File: config.mk
export PLATFORM = asap7
export DESIGN_NAME = instr_fetch_flat
export DESIGN_NICKNAME = d
export VERILOG_FILES = /design/src/rtl/instr_fetch_if.sv /design/src/rtl/instr_fetch.sv /design/src/flat_wrapper.sv
export SDC_FILE = /design/constraint.sdc
export NUM_CORES = 1
export LEC_CHECK = 0
export BUFFER_PORTS_ARGS = -buffer_cell BUFx2_ASAP7_75t_R
export CORE_UTILIZATION = 40
export CORNER = TC
export DETAILED_ROUTE_END_ITERATION = 10
export PLACE_DENSITY_LB_ADDON = 0.25
export REMOVE_ABC_BUFFERS = 1
export SYNTH_ARGS = -nofsm -noshare
export SYNTH_HDL_FRONTEND = slang
export SYNTH_SLANG_ARGS = --single-unit
File: constraint.sdc
# times in ps, capacitances in fF
create_clock -name clk -period 710 [get_ports clk]
set_clock_uncertainty 20 [all_clocks]
set_input_delay 71 -clock clk [delete_from_list [all_inputs] [get_ports clk]]
set_output_delay 71 -clock clk [all_outputs]
set_load 1 [all_outputs]
File: src/rtl/instr_fetch_if.sv
// Instruction-fetch bundle: imem handshake, pipeline control and IF/ID outputs.
// master = fetch stage, slave = memory/downstream side.
interface instr_fetch_if;
  localparam int unsigned XLEN = 32;
  localparam int unsigned OPW  = 6;

  logic            imem_req;
  logic [XLEN-1:0] imem_addr;
  logic            imem_ack;
  logic [XLEN-1:0] imem_rdata;
  logic            stall;
  logic            branch_taken;
  logic [XLEN-1:0] branch_target;
  logic            valid;
  logic [XLEN-1:0] instr;
  logic [OPW-1:0]  opcode;
  logic [XLEN-1:0] pc_out;
  logic [XLEN-1:0] pc_plus4;

  modport master (
    output imem_req, imem_addr, valid, instr, opcode, pc_out, pc_plus4,
    input  imem_ack, imem_rdata, stall, branch_taken, branch_target
  );

  modport slave (
    input  imem_req, imem_addr, valid, instr, opcode, pc_out, pc_plus4,
    output imem_ack, imem_rdata, stall, branch_taken, branch_target
  );
endinterface

File: src/rtl/instr_fetch.sv
// Instruction-fetch stage: PC, variable-latency imem handshake, skid buffer and IF/ID register.
// Optional IFETCH_PERF_CNT_EN adds fetch_count / stall_count outputs.
module instr_fetch #(
  parameter logic [31:0] RESET_PC = 32'h0000_0000
) (
  input  logic          clk,
  input  logic          rst,
  instr_fetch_if.master bus
`ifdef IFETCH_PERF_CNT_EN
  ,
  output logic [31:0]   fetch_count,
  output logic [31:0]   stall_count
`endif
);

  localparam int unsigned XLEN = 32;
  localparam logic [XLEN-1:0] PC_STEP = XLEN'(4);
  localparam logic [XLEN-1:0] ALIGN_MASK = ~XLEN'(3);

  typedef enum logic [1:0] {
    IDLE  = 2'd0,
    FETCH = 2'd1,
    DRAIN = 2'd2,
    HOLD  = 2'd3
  } state_t;

  typedef struct packed {
    logic [XLEN-1:0] instr;
    logic [XLEN-1:0] pc;
  } ifid_t;

  state_t          state_q, state_d;
  logic [XLEN-1:0] pc_q, pc_d;
  logic [XLEN-1:0] pc4_q, pc4_d;
  ifid_t           ifid_q, ifid_d;
  ifid_t           skid_q, skid_d;
  logic            valid_q, valid_d;
  logic            req_q, req_d;
  logic            load_c;
  logic            accept_c;
  logic [XLEN-1:0] target_c;

  assign target_c = bus.branch_target & ALIGN_MASK;

  // Next-state, PC and IF/ID/skid update
  always_comb begin
    state_d  = state_q;
    pc_d     = pc_q;
    pc4_d    = pc4_q;
    ifid_d   = ifid_q;
    skid_d   = skid_q;
    valid_d  = valid_q;
    load_c   = 1'b0;
    accept_c = 1'b0;

    // An unstalled downstream consumes the current word; it becomes a bubble unless refilled
    if (!bus.stall) valid_d = 1'b0;

    unique case (state_q)
      IDLE: begin
        state_d = FETCH;
        if (bus.branch_taken) pc_d = target_c;
      end
      FETCH: begin
        if (bus.branch_taken) begin
          pc_d    = target_c;
          state_d = bus.imem_ack ? FETCH : DRAIN;
        end else if (bus.imem_ack) begin
          accept_c = 1'b1;
          pc_d     = pc_q + PC_STEP;
          if (bus.stall) begin
            skid_d  = '{instr: bus.imem_rdata, pc: pc_q};
            state_d = HOLD;
          end else begin
            ifid_d  = '{instr: bus.imem_rdata, pc: pc_q};
            valid_d = 1'b1;
            load_c  = 1'b1;
          end
        end
      end
      DRAIN: begin
        if (bus.branch_taken) pc_d = target_c;
        if (bus.imem_ack) state_d = FETCH;
      end
      HOLD: begin
        if (bus.branch_taken) begin
          pc_d    = target_c;
          skid_d  = '0;
          state_d = FETCH;
        end else if (!bus.stall) begin
          ifid_d  = skid_q;
          valid_d = 1'b1;
          load_c  = 1'b1;
          state_d = FETCH;
        end
      end
      default: state_d = IDLE;
    endcase

    if (bus.branch_taken) valid_d = 1'b0;
    if (load_c) pc4_d = ifid_d.pc + PC_STEP;
    req_d = (state_d == FETCH) || (state_d == DRAIN);
  end

  // State and datapath registers; reset also drops imem_req asynchronously
  always_ff @(posedge clk or posedge rst) begin
    if (rst) begin
      state_q <= IDLE;
      pc_q    <= RESET_PC;
      pc4_q   <= '0;
      ifid_q  <= '0;
      skid_q  <= '0;
      valid_q <= 1'b0;
      req_q   <= 1'b0;
    end else begin
      state_q <= state_d;
      pc_q    <= pc_d;
      pc4_q   <= pc4_d;
      ifid_q  <= ifid_d;
      skid_q  <= skid_d;
      valid_q <= valid_d;
      req_q   <= req_d;
    end
  end

  assign bus.imem_req  = req_q;
  assign bus.imem_addr = pc_q;
  assign bus.valid     = valid_q;
  assign bus.instr     = ifid_q.instr;
  assign bus.opcode    = ifid_q.instr[31:26];
  assign bus.pc_out    = ifid_q.pc;
  assign bus.pc_plus4  = pc4_q;

`ifdef IFETCH_PERF_CNT_EN
  // Accepted-word and stalled-live-instruction counters, wrapping at 2^32
  always_ff @(posedge clk or posedge rst) begin
    if (rst) begin
      fetch_count <= '0;
      stall_count <= '0;
    end else begin
      if (accept_c) fetch_count <= fetch_count + 32'd1;
      if (bus.stall && valid_q) stall_count <= stall_count + 32'd1;
    end
  end
`endif

endmodule

File: src/flat_wrapper.sv
// flat-port wrapper written by rule: the top's interface ports become plain ports
module instr_fetch_flat 
#(
  parameter logic [31:0] RESET_PC = 32'h0000_0000
)
  (clk, rst, bus_imem_req, bus_imem_addr, bus_valid, bus_instr, bus_opcode, bus_pc_out, bus_pc_plus4, bus_imem_ack, bus_imem_rdata, bus_stall, bus_branch_taken, bus_branch_target);
  instr_fetch_if bus_i ();
  input  logic clk;
  input  logic rst;
  output wire logic [$bits(bus_i.imem_req)-1:0] bus_imem_req;
  output wire logic [$bits(bus_i.imem_addr)-1:0] bus_imem_addr;
  output wire logic [$bits(bus_i.valid)-1:0] bus_valid;
  output wire logic [$bits(bus_i.instr)-1:0] bus_instr;
  output wire logic [$bits(bus_i.opcode)-1:0] bus_opcode;
  output wire logic [$bits(bus_i.pc_out)-1:0] bus_pc_out;
  output wire logic [$bits(bus_i.pc_plus4)-1:0] bus_pc_plus4;
  input wire logic [$bits(bus_i.imem_ack)-1:0] bus_imem_ack;
  input wire logic [$bits(bus_i.imem_rdata)-1:0] bus_imem_rdata;
  input wire logic [$bits(bus_i.stall)-1:0] bus_stall;
  input wire logic [$bits(bus_i.branch_taken)-1:0] bus_branch_taken;
  input wire logic [$bits(bus_i.branch_target)-1:0] bus_branch_target;
  assign bus_imem_req = bus_i.imem_req;
  assign bus_imem_addr = bus_i.imem_addr;
  assign bus_valid = bus_i.valid;
  assign bus_instr = bus_i.instr;
  assign bus_opcode = bus_i.opcode;
  assign bus_pc_out = bus_i.pc_out;
  assign bus_pc_plus4 = bus_i.pc_plus4;
  assign bus_i.imem_ack = bus_imem_ack;
  assign bus_i.imem_rdata = bus_imem_rdata;
  assign bus_i.stall = bus_stall;
  assign bus_i.branch_taken = bus_branch_taken;
  assign bus_i.branch_target = bus_branch_target;
  instr_fetch #(.RESET_PC(RESET_PC)) u_core (.clk(clk), .rst(rst), .bus(bus_i));
endmodule
==> results.json, run 1 <==
{
  "synth_seq_area_share": 0.501,
  "rsz0062_at_grt": "no",
  "antenna_cells": 0,
  "ys_ff_latch": 192,
  "io_buffers": 200,
  "cts.sinks": 192,
  "cp-end-kind": "flip-flop",
  "core_area_um2": 359,
  "crit_slowest_cell": "DFFASRHQNx1",
  "vias": 11200,
  "io_pins": 205,
  "globalRouteOverflowTotal": 0,
  "hp-class": "primary input to flip-flop",
  "grt_use_m4": 0.0308,
  "crit_arrival_ps": 667,
  "grt_pass1_vias": 10100,
  "m3_usage": 0.193,
  "grt_usage": 0.0997,
  "dpl.hpwl_um": 2550,
  "vias_per_cell": 7.21,
  "cp-startpoint": "u_core.state_q[1]$_DFF_PP0_",
  "synthTopCellsByArea": "DFFASRHQNx1 (50%), OA222x2 (7.6%), INVx1 (6.9%), OR3x1 (4.3%), OAI21x1 (4.3%)",
  "ir_worst_vdd_uv": 1870,
  "netlist.area_leader.share": 0.501,
  "clkTransAtPathRegs_ps": 17,
  "final_net_count": 1474,
  "h-tree-depth": 4,
  "worstSkewPairLatency_ps": 88,
  "first_iter_violations": 312,
  "numCtsBuffers": 17,
  "postRouteAntennaNets": 0,
  "timing.final.crit_share": 0.877,
  "fmax_mhz": 1610,
  "synthTopCellsByCount": "INVx1 (230), DFFASRHQNx1 (192), OR3x1 (72)",
  "area_growth_pct": 21.9,
  "grt_max_degree": 126,
  "power_density_nw_per_um2": 6440,
  "cts_tree": "built",
  "slew_headroom": 0.185,
  "die_h_um": 21.1,
  "period_needed_ps": 623,
  "grt_most_used_layer": "M2",
  "m2_usage": 0.242,
  "initial_core_util": 0.404,
  "yosysWarnings": 1,
  "hold_viol_final": 0,
  "drc": 0,
  "drv_slew": 0,
  "tightest_slew_ps": 261,
  "ys_types": 39,
  "grt_pass1_wl_um": 5530,
  "netlist_area_um2": 145,
  "path_max_fanout": 16,
  "min_from": "bus_branch_target[3]",
  "fin_tns_setup_ps": 0,
  "wl_per_cell_um": 2.34,
  "worstReg2RegStart": "u_core.state_q[1]$_DFF_PP0_",
  "crit_path_start_kind": "flip-flop",
  "cp_common_cell": "OR3x1",
  "cap_violations": 0,
  "die_w_um": 21.1,
  "root_buffer": "BUFx4",
  "layout-drive-gt1-share": 0.354,
  "gp_congestion": 0.566,
  "rows": 70,
  "clockBufferDepth": 2,
  "cpPeakStageDelay_ps": 99,
  "yosysMostFrequentCell": "INVx1",
  "ys.flop_type": "DFFASRHQNx1",
  "setup_violations": 0,
  "required_ps": 754,
  "placed_cells": 1461,
  "routed_wl_um": 3640,
  "synth_area_per_cell_um2": 0.146,
  "path_cells": "INVx1, OR3x1, OA222x2, OR5x1, OR3x1, OR3x1, OA211x2, AOI211x1",
  "yosys.area.top_type": "DFFASRHQNx1",
  "async_flop_share": 1.00,
  "status": "complete, no violations",
  "die-area_um2": 443,
  "fin_cells": 1554,
  "synth_cells": 992,
  "drtPass1Iterations": 4,
  "criticalPathCategory": "flip-flop to flip-flop",
  "p_leak_nw": 115
}
[cell type report]
type / instances / area, µm²
Fill cell: 1926 / 182
Sequential cell: 192 / 72.8
Multi-Input combinational cell: 490 / 56.2
Timing Repair Buffer: 280 / 20.8
Inverter: 230 / 10.1
Tie cell: 194 / 8.49
Clock buffer: 23 / 4.24
Tap cell: 140 / 4.08
Clock inverter: 5 / 0.379
[cell families after synthesis]
group | count (synthesis) | synth area share
AOI/OAI and AO/OA | 290 | 0.251
xor gates and xnor gates | 20 | 0.0223
buffers and inverters | 308 | 0.111
DFF | 192 | 0.501
other | 2 | 0.000602
and+or+nand+nor | 180 | 0.114
[worst paths after layout]
path | slack [ps] | end | depth (start not counted)
max in group asynchronous | 470 | u_core.bus.instr[24]$_DFFE_PP0P_ | 4
max reg2reg | 87 | u_core.bus.pc_plus4[29]$_DFFE_PP0P_ | 8
min | 5 | u_core.bus.imem_addr[3]$_DFFE_PP0P_ | 4
min reg2reg | 35 | u_core.skid_q[46]$_DFFE_PP0P_ | 1
min in group asynchronous | 7 | u_core.bus.instr[18]$_DFFE_PP0P_ | 3
max | 87 | u_core.bus.pc_plus4[29]$_DFFE_PP0P_ | 8
[routing by layer]
layer	up-vias	wire (µm)
M1	3980	-
M2	6352	1410
M3	755	1740
M4	114	391
M5	0	109
M6	0	0
M7	-	0
[layout by cell type, fill, tap and decap left out, drive strengths merged, types with 2 or more instances in the layout]
cell	count
BUF	303
NOR2	14
OA211	9
INV	235
TIELO	2
AO21	50
OR3	73
TIEHI	192
AND2	28
OR5	10
NAND2	11
OR2	14
AND3	8
XNOR2	19
DFFASRHQN	192
OA21	46
OAI22	9
AO222	2
OA222	63
AOI21	39
OR4	19
OAI21	53
OA22	7
AOI22	6
[sequential cells by signal, indices dropped and copies added (netlist names)]
register,flops
u_core.bus.imem_addr,30
u_core.bus.imem_req,1
u_core.bus.instr,32
u_core.bus.pc_out,32
u_core.bus.pc_plus4,32
u_core.bus.valid,1
u_core.skid_q,62
u_core.state_q,2
[what timing repair did]
item | in CTS | in global routing
endpoints found under the hold margin | 77 | 5
hold buffers | 60 | 5
resized for setup | 0 | 0
setup buffers | 0 | 0
[per-stage QoR]
step | total power, mW | hold slack, ps | worst slack (ps) | area, µm² | util
floorplan | 0.779 | 34.3 | 45.7 | 148 | -
global placement | 0.904 | 35.5 | 104 | 168 | 0.467
detailed placement | 0.909 | 36.3 | 101 | 168 | 0.467
CTS | 1.15 | 0.0348 | 96.8 | 177 | 0.492
global route | 1.18 | 0.243 | 72.9 | 177 | 0.493
finish | 1.14 | 4.96 | 87.2 | 177 | 0.493
[where the power goes]
part | internal (mW) | total (mW) | switching (mW)
Sequential | 0.432 | 0.514 | 0.0823
Clock | 0.124 | 0.235 | 0.111
Combinational | 0.197 | 0.392 | 0.195
[critical path: cells and delay by family (launching register included)]
family                 cells  cell delay [ps]
and+or+nand+nor            4              297
AOI/OAI and AO/OA          3              114
DFF                        1               99
buffers and inverters      1               60
(Power assumes the default switching activity.)
==> inputs of run 2 (changes only) <==
--- a/config.mk
+++ b/config.mk
@@ -5,6 +5,7 @@
 export SDC_FILE = /design/constraint.sdc
 export NUM_CORES = 1
 export LEC_CHECK = 0
+export ABC_AREA = 1
 export BUFFER_PORTS_ARGS = -buffer_cell BUFx2_ASAP7_75t_R
 export CORE_UTILIZATION = 40
 export CORNER = TC
==> run 2 against run 1 <==
Register-to-register slack better by 53 ps. Flip-flop and latch count stayed put. Critical endpoint is now u_core.bus.pc_plus4[20]$_DFFE_PP0P_. Synthesized area is 20% higher. Sequential power is 3% higher. Total power is 19% higher. Count of clock-buffer cells in the layout stayed put. Hold slack better by 2.4 ps. Die area is 18% higher.
==> results.json, run 2 <==
{
  "final_common_cell": "BUFx2",
  "core_area_um2": 427,
  "synthTopCellsByArea": "DFFASRHQNx1 (42%), NOR2x1 (7.9%), AO21x1 (7.1%), NAND3x1 (6.1%), INVx1 (5.9%)",
  "synth_cells": 1308,
  "status": "complete, no violations",
  "power_frac_comb": 0.432,
  "final_net_count": 1824,
  "rows": 76,
  "routed_wl_um": 4550,
  "synth_compound_area_frac": 0.191,
  "yosysWarnings": 1,
  "synth_fa_ha_area_frac": 0,
  "first_iter_violations": 345,
  "gp_congestion": 0.566,
  "die-area_um2": 523,
  "initial_core_util": 0.408,
  "ir_worst_vdd_uv": 1940,
  "crit_path_start_kind": "flip-flop",
  "grt_pass1_wl_um": 6850,
  "ys_ff_latch": 192,
  "yosys.area_share.simple": 0.281,
  "drc": 0,
  "hold_viol_final": 0,
  "synth_area_per_cell_um2": 0.133,
  "netlist.area_leader.share": 0.418,
  "timing.final.crit_share": 0.803,
  "power_density_nw_per_um2": 6510,
  "synth_seq_area_share": 0.418,
  "ys.flop_type": "DFFASRHQNx1",
  "crit_family": "simple AND/OR/NAND/NOR gates",
  "area_growth_pct": 19.6,
  "top_register": "u_core.skid_q",
  "clockBufferDepth": 2,
  "path_max_fanout": 25,
  "root_buffer": "BUFx4",
  "rsz0062_at_grt": "no",
  "io_pins": 205,
  "grt_usage": 0.104,
  "cts_tree": "built",
  "layout-drive-gt1-share": 0.240,
  "num-fill-cells": 2291,
  "async_flop_share": 1.00,
  "cp_common_cell": "NAND2x2",
  "pre_cts_ws_ps": 144,
  "h-tree-depth": 4,
  "power_mw": 1.36,
  "clkTransAtPathRegs_ps": 17,
  "postCtsSetupBuffers": 0,
  "crit_arrival_ps": 620,
  "die_w_um": 22.9,
  "wl_per_cell_um": 2.37,
  "criticalPathCategory": "flip-flop to flip-flop",
  "p_leak_nw": 132,
  "vias_per_cell": 7.08,
  "seq_power_share": 0.390,
  "die_h_um": 22.9,
  "worstSkewPairLatency_ps": 90,
  "globalRouteOverflowTotal": 0,
  "drtPass1Iterations": 4,
  "synth_comb_area_leader": "simple AND/OR/NAND/NOR gates",
  "grt_pass1_vias": 12200,
  "fin_ws_ps": 140,
  "slew_headroom": 0.131,
  "netlist_area_um2": 174,
  "cp-end-kind": "flip-flop",
  "required_ps": 760,
  "fin_cells": 1919,
  "antenna_cells": 0,
  "postRouteAntennaNets": 0,
  "switchingPower_mw": 0.539,
  "path_cells": "NAND3x1, NOR2x2, AOI21x1, NAND2x2, NAND2x2, NOR2x2, NAND2x2, NOR2x1, AOI21x1, OAI21x1, NAND2x1",
  "p_int_mw": 0.817,
  "path_buf_inv": 0,
  "synthXorXnorAreaFrac": 0.00971,
  "clkPwrFrac": 0.178,
  "ys_types": 39,
  "crit_slowest_cell": "NOR2x2",
  "largest_register_ff_count": 62,
  "fmax_mhz": 1750,
  "hp-class": "primary input to flip-flop",
  "cts.sinks": 192,
  "cpPeakStageDelay_ps": 99,
  "grt_max_degree": 125,
  "vias": 13600,
  "layout_common_cells": "BUFx2 (305), INVx1 (233), DFFASRHQNx1 (192), TIEHIx1 (192), NOR2x1 (158)",
  "synthTopCellsByCount": "INVx1 (236), DFFASRHQNx1 (192), NOR2x1 (158)",
  "post_cts_resized": 0,
  "placed_cells": 1786,
  "tightest_slew_ps": 278,
  "p_sw_frac": 0.398,
  "io_buffers": 200,
  "drv_slew": 0,
  "dpl.hpwl_um": 3200,
  "period_needed_ps": 570,
  "yosysMostFrequentCell": "INVx1",
  "setup_violations": 0,
  "numCtsBuffers": 17,
  "cap_violations": 0,
  "yosys.area.top_type": "DFFASRHQNx1"
}
run 2: changes by cell type after synthesis, moves of 32 or more:
| cell | change |
|---|---|
| NAND3x1 | +65 |
| NOR2x1 | +144 |
| OR3x1 | -62 |
| OA222x2 | -63 |
| AO21x1 | +91 |
| AO221x1 | +32 |
| AND3x1 | +74 |
| NAND2x1 | +94 |
run 2: cell type report:
cell class,instances,area [µm²],share of cell area
clock buffer,23,4.11,0.0197
clock inverter,8,0.685,0.00329
inverter,243,10.8,0.0519
multi-input combinational,794,83.9,0.403
sequential,192,72.8,0.349
tap,152,4.43,0.0213
tie,194,8.49,0.0407
timing repair buffer,313,23.2,0.111
run 2: cell families (layout without fill, tap and decap cells):
family	after synthesis	after routing
AO/OA/AOI/OAI	311	311
XOR/XNOR	10	10
buffers and inverters	320	587
other	2	194
AND/OR/NAND/NOR	473	473
flip-flops	192	192
run 2: worst paths after layout:
kind / start / endpoint / slack [ps] / cells past startpoint
max in group asynchronous: rst / u_core.bus.pc_out[31]$_DFF_PP0_ / 466 / 5
min: bus_imem_rdata[17] / u_core.bus.instr[17]$_DFFE_PP0P_ / 7 / 3
max reg2reg: u_core.state_q[1]$_DFF_PP0_ / u_core.bus.pc_plus4[20]$_DFFE_PP0P_ / 140 / 11
min reg2reg: u_core.bus.pc_plus4[5]$_DFFE_PP0P_ / u_core.bus.pc_plus4[5]$_DFFE_PP0P_ / 36 / 1
min in group asynchronous: rst / u_core.bus.instr[19]$_DFFE_PP0P_ / 17 / 4
max: u_core.state_q[1]$_DFF_PP0_ / u_core.bus.pc_plus4[20]$_DFFE_PP0P_ / 140 / 11
run 2: worst register-to-register path, stage delays in order, from the launching register on:
cell,delay [ps]
DFFASRHQNx1,91
NAND3x1,89
NOR2x2,101
AOI21x1,58
NAND2x2,21
NAND2x2,22
NOR2x2,31
NAND2x2,38
NOR2x1,31
AOI21x1,20
OAI21x1,13
NAND2x1,16
run 2: through the flow:
stage | hold WS (ps) | utilization | TNS, ps | area (µm²)
floorplan | 34.8 | - | -31.7 | 176
global placement | 36.9 | 0.460 | 0 | 196
detailed placement | 37.1 | 0.460 | 0 | 196
CTS | 0.0157 | 0.483 | 0 | 206
global route | 0.403 | 0.488 | 0 | 208
finish | 7.37 | 0.488 | 0 | 208
run 2: repair_timing:
action / in CTS / in global routing
setup endpoints to repair: 0 / 0
endpoints found under the hold margin: 125 / 33
hold buffers: 72 / 30
run 2: power by group through the flow:
| stage | clock network [mW] | logic [mW] | registers, mW |
|---|---|---|---|
| final | 0.242 | 0.586 | 0.529 |
| after global routing | 0.254 | 0.619 | 0.535 |
| after CTS | 0.246 | 0.587 | 0.529 |
| after detailed placement | 0 | 0.577 | 0.536 |
| after global placement | 0 | 0.573 | 0.535 |
| after floorplan | 0 | 0.422 | 0.524 |
run 2: layer usage:
layer,wire length [µm],vias to the layer above,track usage,share of wire
M3,2200,1000,0.205,0.48
M4,460,160,0.0276,0.10
M5,135,3,0.0270,0.030
M2,1750,7538,0.248,0.38
M7,0,-,0,0
M1,-,4889,-,-
M6,1,0,0,0.00022
==> inputs of run 3 (changes only) <==
==> constraint.sdc (replaced) <==
# times in ps, capacitances in fF
create_clock -name clk -period 550 [get_ports clk]
set_clock_uncertainty 20 [all_clocks]
set_input_delay 55 -clock clk [delete_from_list [all_inputs] [get_ports clk]]
set_output_delay 55 -clock clk [all_outputs]
set_load 1 [all_outputs]
==> run 3 against run 2 <==
Die area unchanged. Worst setup slack got worse by 61 ps. Final cell count grew 2.9%. Count of clock-buffer cells in the layout is 6 higher. Cell area up 2.5%. Fmax up 21%. Wire length down 0.40%. Sequential share of layout area fell by 0.86 points. Global-route usage barely moved. Non-clock buffer count up 55. Flip-flop and latch count did not move. Total power increased by 32%. Critical path type unchanged.
==> results.json, run 3 (same netlist as run 2, synthesis figures left out) <==
{
  "io_buffers": 200,
  "first_iter_violations": 344,
  "fin_cells": 1974,
  "power_density_nw_per_um2": 8380,
  "grt_pass1_vias": 12400,
  "cts.sinks": 192,
  "gp_congestion": 0.574,
  "ir_worst_vdd_uv": 2530,
  "top_register": "u_core.skid_q",
  "p_int_mw": 1.10,
  "core_area_um2": 427,
  "setup_violations": 0,
  "status": "complete, no violations",
  "crit_arrival_ps": 518,
  "vias": 13600,
  "p_sw_frac": 0.387,
  "layout-drive-gt1-share": 0.263,
  "worstReg2RegStart": "u_core.state_q[0]$_DFF_PP0_",
  "fin_ws_ps": 79.1,
  "slew_headroom": 0.264,
  "grt_max_degree": 69,
  "fin_tns_setup_ps": 0,
  "antenna_cells": 0,
  "postRouteAntennaNets": 0,
  "h-tree-depth": 4,
  "fmax_mhz": 2120,
  "hold_viol_final": 0,
  "dpl.hpwl_um": 3290,
  "largest_register_ff_count": 62,
  "vias_per_cell": 6.90,
  "crit_path_start_kind": "flip-flop",
  "globalRouteOverflowTotal": 0,
  "final_net_count": 1879,
  "post-route-util": 0.501,
  "cap_violations": 0,
  "initial_core_util": 0.408,
  "postCtsSetupBuffers": 0,
  "area_growth_pct": 22.6,
  "drtPass1Iterations": 5,
  "cts_tree": "built",
  "criticalPathCategory": "flip-flop to flip-flop",
  "placed_area_um2": 198,
  "required_ps": 597,
  "final_common_cell": "BUFx2",
  "root_buffer": "BUFx4",
  "cp-startpoint": "u_core.state_q[0]$_DFF_PP0_",
  "numCtsBuffers": 17,
  "wl_per_cell_um": 2.29,
  "routed_wl_um": 4530,
  "drc": 0,
  "layout_common_cells": "BUFx2 (345), INVx1 (233), DFFASRHQNx1 (192), TIEHIx1 (192), NOR2x1 (158)",
  "rows": 76,
  "power_mw": 1.79,
  "timing.final.crit_share": 0.856,
  "worstSkewPairLatency_ps": 90,
  "die_h_um": 22.9,
  "io_pins": 205,
  "grt_pass1_wl_um": 6890,
  "hp-class": "primary input to asynchronous set/reset pin",
  "seq_power_share": 0.382,
  "die-area_um2": 523,
  "switchingPower_mw": 0.692,
  "clkPwrFrac": 0.190,
  "path_max_fanout": 21,
  "grt_usage": 0.104,
  "drv_slew": 0,
  "power_frac_comb": 0.428,
  "clkTransAtPathRegs_ps": 17,
  "die_w_um": 22.9,
  "cp-end-kind": "flip-flop",
  "post_cts_resized": 0,
  "period_needed_ps": 471,
  "rsz0062_at_grt": "no",
  "fin_area_um2": 214,
  "tightest_slew_ps": 235,
  "placed_cells": 1801,
  "p_leak_nw": 139,
  "pre_cts_ws_ps": 82.1,
  "hold_ws_ps": 2.57,
  "clockBufferDepth": 2
}
==> run 3: cell types whose count changed in the layout (fill, tap and decap cells not counted), moves of 2 or more <==
cell / delta
INVx4: -4
BUFx8: +4
BUFx10: +2
BUFx2: +40
BUFx3: +7
BUFx6f: +8
==> run 3: area by class of cell <==
type | instances | area [µm²]
clock buffer | 29 | 5.22
clock inverter | 2 | 0.160
fill | 2326 | 213
inverter | 243 | 10.8
multi-input combinational | 794 | 83.9
sequential | 192 | 72.8
tap | 152 | 4.43
tie | 194 | 8.49
timing repair buffer | 368 | 27.8
==> run 3: final timing paths <==
check                                                  endpoint  slack (ps)  cells after the start
setup / recovery            u_core.bus.pc_plus4[24]$_DFFE_PP0P_          79                     13
hold / removal                    u_core.skid_q[34]$_DFFE_PP0P_           3                      4
setup reg to reg            u_core.bus.pc_plus4[24]$_DFFE_PP0P_          79                     13
hold reg to reg              u_core.bus.pc_plus4[3]$_DFFE_PP0P_          36                      1
max in group asynchronous  u_core.bus.imem_addr[31]$_DFFE_PP0P_         354                      5
min in group clk           u_core.bus.imem_addr[22]$_DFFE_PP0P_           6                      5
==> run 3: worst max-delay path, stage by stage, from the launching register on <==
cell and delay, ps:
DFFASRHQNx1 87, INVx2 22, NAND3x1 26, NOR2x2 50
BUFx3 53, NAND2x1 21, NAND3x1 23, NAND2x1 29
NOR2x1 22, NAND2x1 21, NOR2x2 16, AOI21x1 17
OAI21x1 14, NAND2x1 17
==> run 3: power groups by stage <==
| stage | combinational (mW) | clock [mW] | sequential [mW] |
|---|---|---|---|
| floorplan | 0.545 | 0 | 0.677 |
| global placement | 0.745 | 0 | 0.690 |
| detailed placement | 0.749 | 0 | 0.693 |
| CTS | 0.768 | 0.343 | 0.683 |
| global route | 0.811 | 0.356 | 0.692 |
| finish | 0.767 | 0.339 | 0.684 |
==> run 3: what timing repair did <==
action                                  4_1_cts  5_1_grt
hold endpoints to repair                    163       15
endpoints found under the setup margin        0        0
hold buffers                                127       15
==> run 3: layer usage <==
metal / share of wire / up-vias / routed length, µm / global-route usage
M7: 0 / - / 0 / 0
M6: 0 / 0 / 0 / 0
M5: 0.032 / 0 / 146 / 0.0279
M4: 0.097 / 153 / 441 / 0.0220
M3: 0.48 / 941 / 2190 / 0.207
M2: 0.39 / 7523 / 1750 / 0.253
M1: - / 4998 / - / -
